## config.mk

```make
export PLATFORM = ihp-sg13g2
export DESIGN_NAME = bcd_score_display
export DESIGN_NICKNAME = d
export VERILOG_FILES = /design/src/rtl/bcd_score_display.sv
export SDC_FILE = /design/constraint.sdc
export NUM_CORES = 1
export LEC_CHECK = 0
export BUFFER_PORTS_ARGS = -buffer_cell sg13g2_buf_2
export CAP_MARGIN = 20
export CELL_PAD_IN_SITES_DETAIL_PLACEMENT = 0
export CELL_PAD_IN_SITES_GLOBAL_PLACEMENT = 1
export CORE_UTILIZATION = 50
export DETAILED_ROUTE_END_ITERATION = 8
export HOLD_SLACK_MARGIN = 0.03
export PLACE_DENSITY = 0.95
export SLEW_MARGIN = 10
export SYNTH_ARGS = -nofsm -noshare
export SYNTH_HDL_FRONTEND = slang
export SYNTH_SLANG_ARGS = --single-unit
```

## constraint.sdc

```tcl
create_clock -name Clk -period 3.9 [get_ports Clk]
set_input_delay 0.195 -clock Clk [delete_from_list [all_inputs] [get_ports Clk]]
set_output_delay 0.195 -clock Clk [all_outputs]
set_load 0.005 [all_outputs]
```

## src/rtl/bcd_score_display.sv

```systemverilog
// Score/best-score display selector feeding the 7-segment decoder stage.
// Keeps the best score internally and blinks the display after a new record.
module bcd_score_display #(
  parameter int DIGITS          = 4,
  parameter int LOWER_IS_BETTER = 1,
  parameter int BLINK_DIV       = 25000000
) (
  input  logic                  Clk,
  input  logic                  Reset,
  input  logic [1:0]            state,
  input  logic [4*DIGITS-1:0]   score,
  input  logic                  score_valid,
  input  logic                  clear_hs,
  output logic [4*DIGITS-1:0]   disp,
  output logic [DIGITS-1:0]     blank,
  output logic                  new_high,
  output logic                  bad_bcd
);

  localparam int W     = 4*DIGITS;
  localparam int CNT_W = (BLINK_DIV > 2) ? $clog2(BLINK_DIV) : 1;
  localparam logic [W-1:0] HS_INIT = (LOWER_IS_BETTER != 0) ? {DIGITS{4'h9}} : '0;

  typedef enum logic [1:0] {
    ST_IDLE  = 2'd0,
    ST_RUN   = 2'd1,
    ST_DONE  = 2'd2,
    ST_OTHER = 2'd3
  } game_state_t;

  function automatic logic has_bad_digit(input logic [W-1:0] v);
    logic bad;
    bad = 1'b0;
    for (int i = 0; i < DIGITS; i++) begin
      if (v[4*i +: 4] > 4'd9) bad = 1'b1;
    end
    return bad;
  endfunction

  // Packed BCD compares correctly as plain unsigned binary.
  function automatic logic is_record(input logic [W-1:0] cand, input logic [W-1:0] ref_v);
    return (LOWER_IS_BETTER != 0) ? (cand < ref_v) : (cand > ref_v);
  endfunction

  logic [W-1:0]      r_best;
  logic [W-1:0]      r_final;
  logic [W-1:0]      r_disp;
  logic [DIGITS-1:0] r_blank;
  logic              r_new_high;
  logic              r_bad_bcd;
  logic [CNT_W-1:0]  r_blink_cnt;
  logic              r_phase;

  game_state_t       w_state;
  logic              w_blink_on;
  logic              w_cnt_wrap;
  logic [CNT_W-1:0]  w_cnt_next;
  logic              w_phase_next;
  logic              w_bad_digit;
  logic              w_record;

  assign w_state     = game_state_t'(state);
  assign w_blink_on  = (w_state == ST_DONE) && r_new_high;
  assign w_cnt_wrap  = (r_blink_cnt == CNT_W'(BLINK_DIV - 1));
  assign w_bad_digit = has_bad_digit(score);
  assign w_record    = is_record(score, r_best);

  // blank follows the next phase so the first dark half lands BLINK_DIV cycles in
  always_comb begin
    w_cnt_next   = '0;
    w_phase_next = 1'b0;
    if (w_blink_on) begin
      w_cnt_next   = w_cnt_wrap ? '0 : r_blink_cnt + 1'b1;
      w_phase_next = w_cnt_wrap ? ~r_phase : r_phase;
    end
  end

  always_ff @(posedge Clk) begin
    if (Reset) begin
      r_best      <= HS_INIT;
      r_final     <= '0;
      r_disp      <= HS_INIT;
      r_blank     <= '0;
      r_new_high  <= 1'b0;
      r_bad_bcd   <= 1'b0;
      r_blink_cnt <= '0;
      r_phase     <= 1'b0;
    end else begin
      r_blink_cnt <= w_cnt_next;
      r_phase     <= w_phase_next;
      r_blank     <= {DIGITS{w_phase_next}};

      case (w_state)
        ST_IDLE: r_disp <= r_best;
        ST_DONE: r_disp <= r_final;
        default: r_disp <= score;
      endcase

      r_bad_bcd <= 1'b0;
      if (w_state == ST_IDLE) r_new_high <= 1'b0;

      // A round result overrides the idle clear of new_high in the same cycle.
      if (clear_hs) begin
        r_best     <= HS_INIT;
        r_new_high <= 1'b0;
      end else if (score_valid) begin
        if (w_bad_digit) begin
          r_bad_bcd <= 1'b1;
        end else begin
          r_final <= score;
          if (w_record) begin
            r_best     <= score;
            r_new_high <= 1'b1;
          end else begin
            r_new_high <= 1'b0;
          end
        end
      end
    end
  end

  assign disp     = r_disp;
  assign blank    = r_blank;
  assign new_high = r_new_high;
  assign bad_bcd  = r_bad_bcd;

endmodule

```

==> results of run 1 <==
==> metal layers <==
| layer | vias up | global-route usage (%) |
|---|---|---|
| Metal3 | 99 | 10.6 |
| Metal5 | - | 0 |
| Metal1 | 1721 | - |
| Metal4 | 0 | 0.111 |
| Metal2 | 1428 | 20.0 |
==> cell usage in the layout (no fill, tap or decap) <==
cell           Yosys  routed
nor4_2             2       2
buf_4              1       1
nor2_2             1       1
nor2b_1           13      13
a22oi_1            1       1
a221oi_1           4       4
or2_1              2       2
and4_1             2       2
o21ai_1           36      36
dlygate4sd3_1      0       1
and3_1             3       3
nor3_1             3       3
mux2_1            27      27
buf_2              4      43
nor2_1            33      33
and2_1            15      15
buf_8              5      16
a21o_1             2       2
dfrbpq_1          76      76
nand4_1           12      12
tiehi              1      76
inv_1             12      16
xor2_1            16      16
nand3_1           14      14
nand2_1           54      54
nand2b_1          36      36
nor4_1             4       4
buf_1             23      26
or4_1              1       1
xnor2_1           10      10
a21oi_1           28      28
==> critical path, cell delays in order (launching register included) <==
cell	delay (ns)
dfrbpq_1	0.24
and4_1	0.23
nand3_1	0.22
nor2_1	0.10
nand3_1	0.12
nand2b_1	0.17
buf_1	0.18
buf_1	0.17
nor2_1	0.06
==> state kept, by name, summed over array words and instances, names as in the netlist <==
register / cells
r_final: 16
new_high: 1
r_phase: 1
r_blink_cnt: 25
disp: 16
r_best: 16
bad_bcd: 1
==> cell families after synthesis <==
logic type      Yosys count  synth area share [%]
simple gates            195                  22.9
flops                    76                  50.2
buf+inv                  46                  6.02
other cells               1                0.0979
compound gates           71                  9.10
mux                      27                  6.61
xor+xnor                 26                  5.09
==> power by group through the flow <==
stage	clock network, mW	logic [mW]	registers (mW)
detailed placement	0	0.0834	1.06
finish	0.513	0.0855	1.05
floorplan	0	0.0563	1.06
CTS	0.526	0.0837	1.05
global placement	0	0.0819	1.06
global route	0.557	0.0955	1.05
==> final cells by class <==
class | instances | area (um^2) | area share, %
Timing Repair Buffer | 70 | 595 | 6.93
Clock inverter | 4 | 21.8 | 0.254
Sequential cell | 76 | 3720 | 43.4
Multi-Input combinational cell | 319 | 3240 | 37.7
Tie cell | 76 | 552 | 6.42
Clock buffer | 17 | 392 | 4.56
Inverter | 12 | 65.3 | 0.761
==> worst max-delay path by stage <==
stage | from | to | slack, ns | cells past startpoint
global route | r_blink_cnt[0] | r_blink_cnt[20] | 2.13 | 8
finish | r_blink_cnt[0] | r_blink_cnt[24] | 2.29 | 8
CTS | r_blink_cnt[0] | r_blink_cnt[21] | 2.28 | 8
detailed placement | score[13] | r_best[4] | 2.21 | 8
floorplan | score[13] | r_best[10] | 2.50 | 10
global placement | score[13] | r_best[3] | 2.24 | 8
==> results.txt, run 1 <==
Counting instances, the worst hold path has a depth of 2. For this run, design rule violations remaining after detail routing come to 0. The depth of the worst register-to-register path came out at 8. The endpoint required time on the critical path is roughly 4 ns. The detailed-routing iteration count for the pre-antenna-repair pass is 4. The final period utilization is between 40% and 50%.

The min-delay analysis places its worst path in the category input port to flop. The buffer type at the clock tree root is buf_4. The synthesized instance count came out at between 400 and 500. The post-CTS setup buffer count is 0.

The aggregate global-route resource usage came out at approximately 7.4%. The worst path meets setup with 2.29 ns of slack. The startpoint class of the critical path is a flop. The area growth from synthesis to layout is 15.8%. After detailed routing, the wire length on Metal2 is about 7.1 mm. Across the VDD grid, the largest voltage drop is between 6 and 7 mV. The number of max-capacitance violations reported came out at 0.

The startpoint identified for the worst hold timing path is score_valid. The area share of the largest cell type after synthesis is ~50%. Combinational cells account for 5.2% of the total power. The fraction of power spent switching nets is about 15%. Entering global routing, the biggest net connects 17 pins. The part of the total power dissipated in the clock network came out at 31.0%. The number of buffers added by the clock tree synthesis step is 17. The worst-case setup slack after placement came out at about 2.2 ns.

The tightest hold margin is 0.0539 ns. The clock tree synthesis step divided the H-tree into 4 levels. In this run the cell area of the synthesized design comes to roughly 7400 um^2.

After filler insertion, the fill cell instance count of the layout stands at 780. The wire length of the first global-routing pass came out at between 20 and 25 mm. The count of instances resized after the clock tree is built is 0. The worst hold path terminates at bad_bcd.

In this run the critical register-to-register path is launched from r_blink_cnt[0]. The final max-slew violation count came out at 0. For this run the aggregate overflow at the end of global routing stands at 0. The initial antenna violation count is 0.

The accumulated negative setup slack came out at 0 ns. After floorplanning, the core was divided into 31 placement rows. The detailed router finished its first iteration with 186 violations. The count of antenna-violating nets left after detailed routing came out at 0. The clock latency reported for the late side of the worst-skew pair is around 0.33 ns. The average footprint of a synthesized cell is between 15 and 20 um^2. The cell internal power dissipation is 1.40 mW. By area the synthesized netlist is led by dfrbpq_1 50%, mux2_1 6.6%, nand2_1 5.3%. Setup violations remaining at the end of the flow were counted as 0. The total placed cells including tap cells is about 550. The total via count in the routed design came out at roughly 3200. The power per cell area is 192 nW/um^2.

Setup repair after global routing left no endpoint under its margin. The clock tree from TritonCTS is done. The TritonCTS sink count is between 70 and 80. The minimum setup slack among reg-to-reg paths came out at roughly 2.3 ns. The reported net switching power came out at between 0.2 and 0.3 mW. Clock skew on the completed layout was measured at around 0.0043 ns. The relative slew slack came out at 88.8%. The cell with the most instances after synthesis is dfrbpq_1. The category of the worst setup path capture point is a flop. The via count of the first global-routing pass is 3239. The final non-filler cell total came out at between 500 and 600. Ranked by instance count, the synthesized netlist is headed by 76 x dfrbpq_1, 54 x nand2_1, 36 x nand2b_1, 36 x o21ai_1, 33 x nor2_1. Summed over all instances, the cell type with the most area after synthesis is dfrbpq_1. The height of the die came out at around 160 um. The clock period minus final worst setup slack came out at 1.61 ns. The post-cts hold buffer count came out at 0. The detailed-route vias per instance is 5.66.

The number of diodes added for antenna fixing is 0. The final HPWL from detailed placement is 10.1 mm. At the worst endpoint, the arrival time is between 1.5 and 2 ns. Once placement finished, the instance area stood at about 8200 um^2. The max-fanout violation count is 1. The die extent in x is between 150 and 200 um.

The transition time at the pin with the least slew margin came out at around 0.28 ns. The endpoint identified for the worst register-to-register timing path is r_blink_cnt[24]. The die outline area is between 20000 and 25000 um^2. The leading register cell type out of synthesis is dfrbpq_1. Routed signal wires occupy layers up through Metal4.

The total wirelength of the detailed-routed design came out at 12.8 mm. The critical-path maximum fanout came out at 7. The ratio of cells with drive above 1 in the final layout is 11.0%.

After clock tree synthesis, the clock-pin slew on the worst setup and hold paths is ~0.03 ns. The worst setup path is of the flop to flop kind. The distinct cell type count of the synthesized netlist came out at 31.

The run finished, with violations left. The Metal4 wirelength from detailed routing is around 630 um. The region available for standard cell placement spans approximately 14000 um^2. The synthesis warning total is 1.

The design received a total of 0 well taps at floorplan. The net count of the finished layout is 594. The final hold violation count is 0. The fraction of the yosys area taken by sequential cells came out at around half. The final reports fail on fanout limit. The final RePlAce weighted congestion came out at between 0.4 and 0.5.

The share of power burned in registers is between 60% and 70%. The leakage component of the power came out at 388 nW. The per-cell routed wire length is 22.4 um.

The count of buffers inserted at the top-level ports came out at 43. The total Metal3 wirelength after detailed routing is just over 5 mm. The utilization after layout came out at 60.3%.

The synthesized design contains between 70 and 80 register bits. The total power came out at roughly 1.7 mW. The clock tree buffer depth came out at 2. 44 I/O pins were placed. Once layout is done, the placed cells without fillers occupy between 8000 and 9000 um^2.

The upper clock frequency limit came out at 623 MHz. The initial utilization of the core area, before any placement, comes to 52.1%.
No activity file was read; power rests on OpenSTA's default activity.
==> run 2, diff against run 1 <==
Settings changed: CORE_UTILIZATION 50 to 48, PLACE_DENSITY 0.95 to 0.94.
Clock period 3.9 ns to 1.65 ns, I/O delays scaled along.
==> results.txt, run 2 (same netlist as run 1, synthesis figures left out) <==
The critical path is of the input port to flop type. The path category of the worst min-delay check is input port to flop. Adding up every negative setup slack in the final design gives 0 ns.

The count of buffers inserted at the top-level ports came out at 43. Measured along the y axis, the die boundary spans approximately 160 um. The Metal3 global-route usage came out at 9.86%. The ratio of cells with drive above 1 in the final layout came out at 11.1%. Setup repair after global routing left no endpoint under its margin.

In the layout the commonest cells are 76 x dfrbpq_1, 76 x tiehi, 54 x nand2_1. The number of well taps came out at 0. The number of buffers added by the clock tree synthesis step is 17. The final routed DRC violation total came out at 0.

STA classifies the critical path endpoint as a flop. The net count of the finished layout is slightly above 600. For this configuration, the core starts out at a cell density of 49.5%.

Global routing consumed, on the Metal2 layer, between 10% and 20% of the routing resources. The design draws 3.94 mW. After global routing, the most crowded layer is Metal2. The count of nets left with antenna violations once routing finished came out at 0.

The endpoint required time on the critical path is around 1.9 ns. The initial detailed-routing violation count is 180. The total wirelength of the detailed-routed design came out at 12.4 mm. The final RePlAce weighted congestion came out at 0.484.

The final non-filler cell total is 603. The number of primary I/O pins is 44. The TritonCTS sink count is 76. The clock latency reported for the late side of the worst-skew pair came out at 0.33 ns. The detailed-routing iteration count for the pre-antenna-repair pass came out at 4.

The number of H-tree branching levels is 4. In this run the core area contains 32 standard-cell rows. The buffer type at the clock tree root is buf_4. The clock passes through at most 2 buffers. The tightest hold margin came out at roughly 0.049 ns. Global routing finished with a remaining overflow of 0. The wire length of the first global-routing pass is slightly above 20 mm. The area growth from synthesis to layout came out at 21.4%.

The final setup violation count is 0. The largest net degree at the start of global routing is 17. The clock transition at the register clock pins on the worst setup and hold paths after CTS is around 0.030 ns.

TritonCTS built the clock tree. STA classifies the critical path startpoint as an input port. Across the run, the number of max-cap violations was 0. The data arrival time of the critical path is approximately 1.8 ns. The detailed-route vias per instance came out at about 5.4. For the pin with the worst max-slew slack, the measured transition is 0.357 ns. For this run, the total global-route usage over all layers was measured as under 10%. The via count of the first global-routing pass came out at between 3000 and 4000. The Metal4 usage in global routing came out at less than 1%.

The final setup skew is 0.00350 ns. The final hold violation count is 0. The critical-path maximum fanout is 7. The smallest clock period supported by the final layout is computed as about 1.6 ns. The number of diodes added for antenna fixing is 0. The die covers ~25000 um^2. The max-fanout violation count came to 1. The leakage component of the power came out at between 400 and 500 nW. The initial antenna violation count is 0. The depth of the worst register-to-register path came out at 7. The total placed cells including tap cells is roughly 560. The worst-case vdd ir drop is 4.48 mV. The die extent in x is approximately 160 um.

The checks that failed: fanout limit. The cell count of the worst hold path is 3. The final max-slew violation count came to 0. Timing would allow up to approximately 640 MHz. The final period utilization is around 95%.

The largest register by flop count is r_blink_cnt. Headroom to the max-slew limit came out at a little under nine tenths. The register with the most flip-flops in the layout has 25 of them. The flow ran to the end, but the final reports show violations. The total via count in the routed design is 3260. The floorplan step defined a core boundary enclosing 15000 um^2. The HPWL after detailed placement is approximately 9.4 mm.

The utilization after layout came out at around 60%. The per-cell routed wire length came out at a little over 20 um. Power spread over the standard cell area amounts to around 440 nW/um^2.
[run 2: what timing repair did]
item / 4_1_cts / 5_1_grt
hold buffers: 22 / 0
hold endpoints to repair: 33 / 0
endpoints found under the setup margin: 0 / 2
setup buffers: 0 / 3
resized for setup: 0 / 1
[run 2: where the power goes]
group | internal (mW) | total [mW] | switching (mW)
clock network | 0.737 | 1.21 | 0.477
logic | 0.111 | 0.233 | 0.122
registers | 2.48 | 2.49 | 0.00787
total | 3.33 | 3.94 | 0.606
[run 2: path summary, 6_finish.rpt]
path	start	endpoint	slack [ns]
setup / recovery	score[9]	r_final[15]	0.08
hold reg to reg	r_final[3]	r_final[3]	0.31
setup reg to reg	r_best[15]	r_best[8]	0.15
hold / removal	score[5]	r_best[5]	0.05
[run 2: metal layers]
| metal | routed length (um) | up-vias | part of all wire (%) |
|---|---|---|---|
| Metal1 | - | 1777 | - |
| Metal2 | 6860 | 1374 | 55 |
| Metal3 | 4930 | 109 | 40 |
| Metal4 | 640 | 0 | 5.2 |
| Metal5 | 0 | - | 0 |
[run 2: stage by stage]
step	cell area (um^2)	worst slack, ns
floorplan	7960	0.343
global placement	8200	0.186
detailed placement	8200	0.162
CTS	8980	0.0121
global route	9000	0.00285
finish	9000	0.0788
[run 2: layout make-up]
type                       count  area (um^2)
timing repair buffer          99         1010
tie                           76          552
inverter                      12         65.3
clock inverter                 4         21.8
multi-input combinational    319         3240
sequential                    76         3720
clock buffer                  17          392
fill                         795         5980
[run 2: critical path, stage by stage]
cell and delay [ns]:
dlygate4sd3_1 0.37, buf_2 0.11, o21ai_1 0.09, nand4_1 0.15
or2_1 0.14, buf_1 0.14, nor2_2 0.09, buf_2 0.11
nand2_1 0.06, a21oi_1 0.06, dlygate4sd3_1 0.37
==> run 3, diff against run 2 <==
Settings changed: BUFFER_PORTS_ARGS -buffer_cell sg13g2_buf_2 to not set, CAP_MARGIN 20 to not set, CORE_UTILIZATION 48 to 50, DONT_BUFFER_PORTS set to 1, PLACE_DENSITY 0.94 to 0.93.
==> results.txt, run 3 (same netlist as run 1, synthesis figures left out) <==
The startpoint identified for the worst register-to-register timing path is r_best[13]. The worst-case vdd ir drop came out at approximately 8 mV. The run finished, with violations left. STA classifies the critical path endpoint as a flop. The worst setup slack after layout came out at around 0.13 ns. Setup repair after global routing left no endpoint under its margin. The number of buffers and inverters on the critical path is 1. The clock latency reported for the late side of the worst-skew pair is 0.34 ns.

The final setup skew came out at ~0.0056 ns. Total power for the finished layout comes to between 3 and 4 mW. The maximum cell stage delay along the critical path is 0.25 ns. The final setup violation count is 0.

The worst setup path is of the flop to flop kind. The worst hold path begins at score[11]. The accumulated negative setup slack is 0 ns. The number of buffers added by the clock tree synthesis step came out at 17. The clock transition at the register clock pins on the worst setup and hold paths after CTS is 0.04 ns.

The count of buffers inserted at the top-level ports came out at 0. The critical-path maximum fanout came out at 8. With fillers left out, the area of the finished cells amounts to about 8900 um^2.

The first global-routing pass estimated around 21 mm of wire. The tightest hold margin is 0.0597 ns. The utilization after layout came out at between 60 and 70%. For this design the top-level I/O count stands at 44. The core box area came out at between 10000 and 15000 um^2.

The highest-delay cell along the critical path is or4_1. Broken down by cell family, the worst path's largest delay share belongs to simple AND/OR/NAND/NOR gates. The number of diodes added for antenna fixing came out at 0. The H-tree generated during clock tree synthesis spans 4 levels. The net count of the finished layout is 593. At the placement stage, the worst setup path has a slack of 0.134 ns. The height of the die came out at 157 um.

For hold timing, the worst endpoint is bad_bcd. The final HPWL from detailed placement is a little over 9 mm. The relative slew slack came out at approximately nine tenths. The top cell types in the final layout, fill and taps aside, are 76 x dfrbpq_1, 76 x tiehi, 54 x nand2_1. In the final layout, the share of cells above drive strength 1 is around 3.7%.

The layout filler cell count came out at 720. The power per cell area is 442 nW/um^2. CTS saw 76 sinks. Wires add up to around 14 mm.

The endpoint identified for the worst register-to-register timing path is r_best[5]. The clock tree from TritonCTS is done. Once the floorplan was initialized, standard cells occupied 52.1% of the core.

The final max-slew violation count came out at 0. In the final layout, the multi-input gates occupy between 3000 and 4000 um^2. The upper clock frequency limit is between 600 and 700 MHz.

The startpoint class of the critical path is a flop. The count of antenna-violating nets left after detailed routing is 0. Traced cell by cell, the critical path runs through xor2_1 > nor4_1 > nand4_1 > a221oi_1 > or4_1 > buf_4 > mux2_1. Summing over every cut layer, the via total after detailed routing is roughly 3400. The clock period minus final worst setup slack is around 1.5 ns. The total placed cells including tap cells came out at 499. The final hold violation count came to 0. The final reports fail on fanout limit. The per-cell routed wire length is 24.2 um. The aggregate global-route resource usage is about 8%. The total grt overflow came out at 0. The via count of the first global-routing pass is 3223. The endpoint required time on the critical path came out at ~1.9 ns. The initialized floorplan defines 31 standard-cell rows. The minimum setup slack among reg-to-reg paths is ~0.13 ns.

The flip-flop count of the largest register, all copies and words added came out at 25. The analysis attributes to cell leakage a power of approximately 380 nW. The final routed DRC violation total came out at 0.

The die extent in x came out at 157 um. Dividing the final minimum period by the clock period gives around 92%. The cell count of the worst hold path is 3. The flow inserted 0 tap cells.

The buffer type at the clock tree root is buf_4. The area growth from synthesis to layout is 19.8%. The data arrival time of the critical path is ~1.7 ns.

The detailed router finished its first iteration with approximately 250 violations. Entering global routing, the biggest net connects 27 pins. Counting flops per register, the top entry is r_blink_cnt. The die covers between 20000 and 25000 um^2. The number of max-capacitance violations reported came out at 0. The cell area reported after detailed placement is approximately 7700 um^2. The initial antenna violation count came out at 1.

The final RePlAce weighted congestion is between 0.4 and 0.5. The max-fanout violation count came out at 1. Dividing the detail-routed via count by the number of cells gives ~5.9. In this run the worst hold path is classified as input port to flop. Before antenna repair, the detailed router went through 5 iterations. The transition time at the pin with the least slew margin is between 0.2 and 0.3 ns.

For the worst flop-to-flop path, the logic depth is 7. The final non-filler cell total is ~570. The clock tree buffer depth came out at 2. The register cell area after layout is roughly 3700 um^2.
## run 3: cell types whose count changed in the layout (fill, tap and decap cells not counted), sizes merged
cell         delta
buf            -50
dlygate4sd3    +20
## run 3: how the worst max path moves through the flow
stage	start	end	cells past startpoint	slack, ns
2_1_floorplan	r_blink_cnt[0]	r_blink_cnt[14]	8	0.34
3_3_place_gp	r_best[15]	r_best[2]	7	0.14
3_5_place_dp	r_best[15]	r_best[5]	7	0.13
4_1_cts	r_best[15]	r_best[5]	7	0.13
5_1_grt	r_best[14]	r_best[5]	7	0.0004
6_report	r_best[13]	r_best[5]	7	0.13
## run 3: worst min-delay path: stages
cell and delay, ns:
o21ai_1 0.03, nand4_1 0.06, and3_1 0.14
## run 3: what timing repair did
item                      CTS  global route
hold endpoints to repair   53             0
setup buffers               0             0
hold buffers               42             0
gates resized for setup     0             0
## run 3: cell type report
type	count	share of cell area [%]
flip-flops and latches	76	41.9
multi-input cells	319	36.5
repair buffers	69	10.0
tie cells	76	6.21
clock buffers	17	4.41
inverters	12	0.736
clock inverters	4	0.245
## run 3: report_power, final
group	internal, mW	switching [mW]
logic	0.0987	0.105
registers	2.48	0.0108
clock network	0.738	0.493
total	3.32	0.609
## run 3: layer usage
layer,global-route usage [%],wire (um)
Metal3,11.5,5640
Metal4,0.501,821
Metal5,0,19
Metal2,20.4,7390
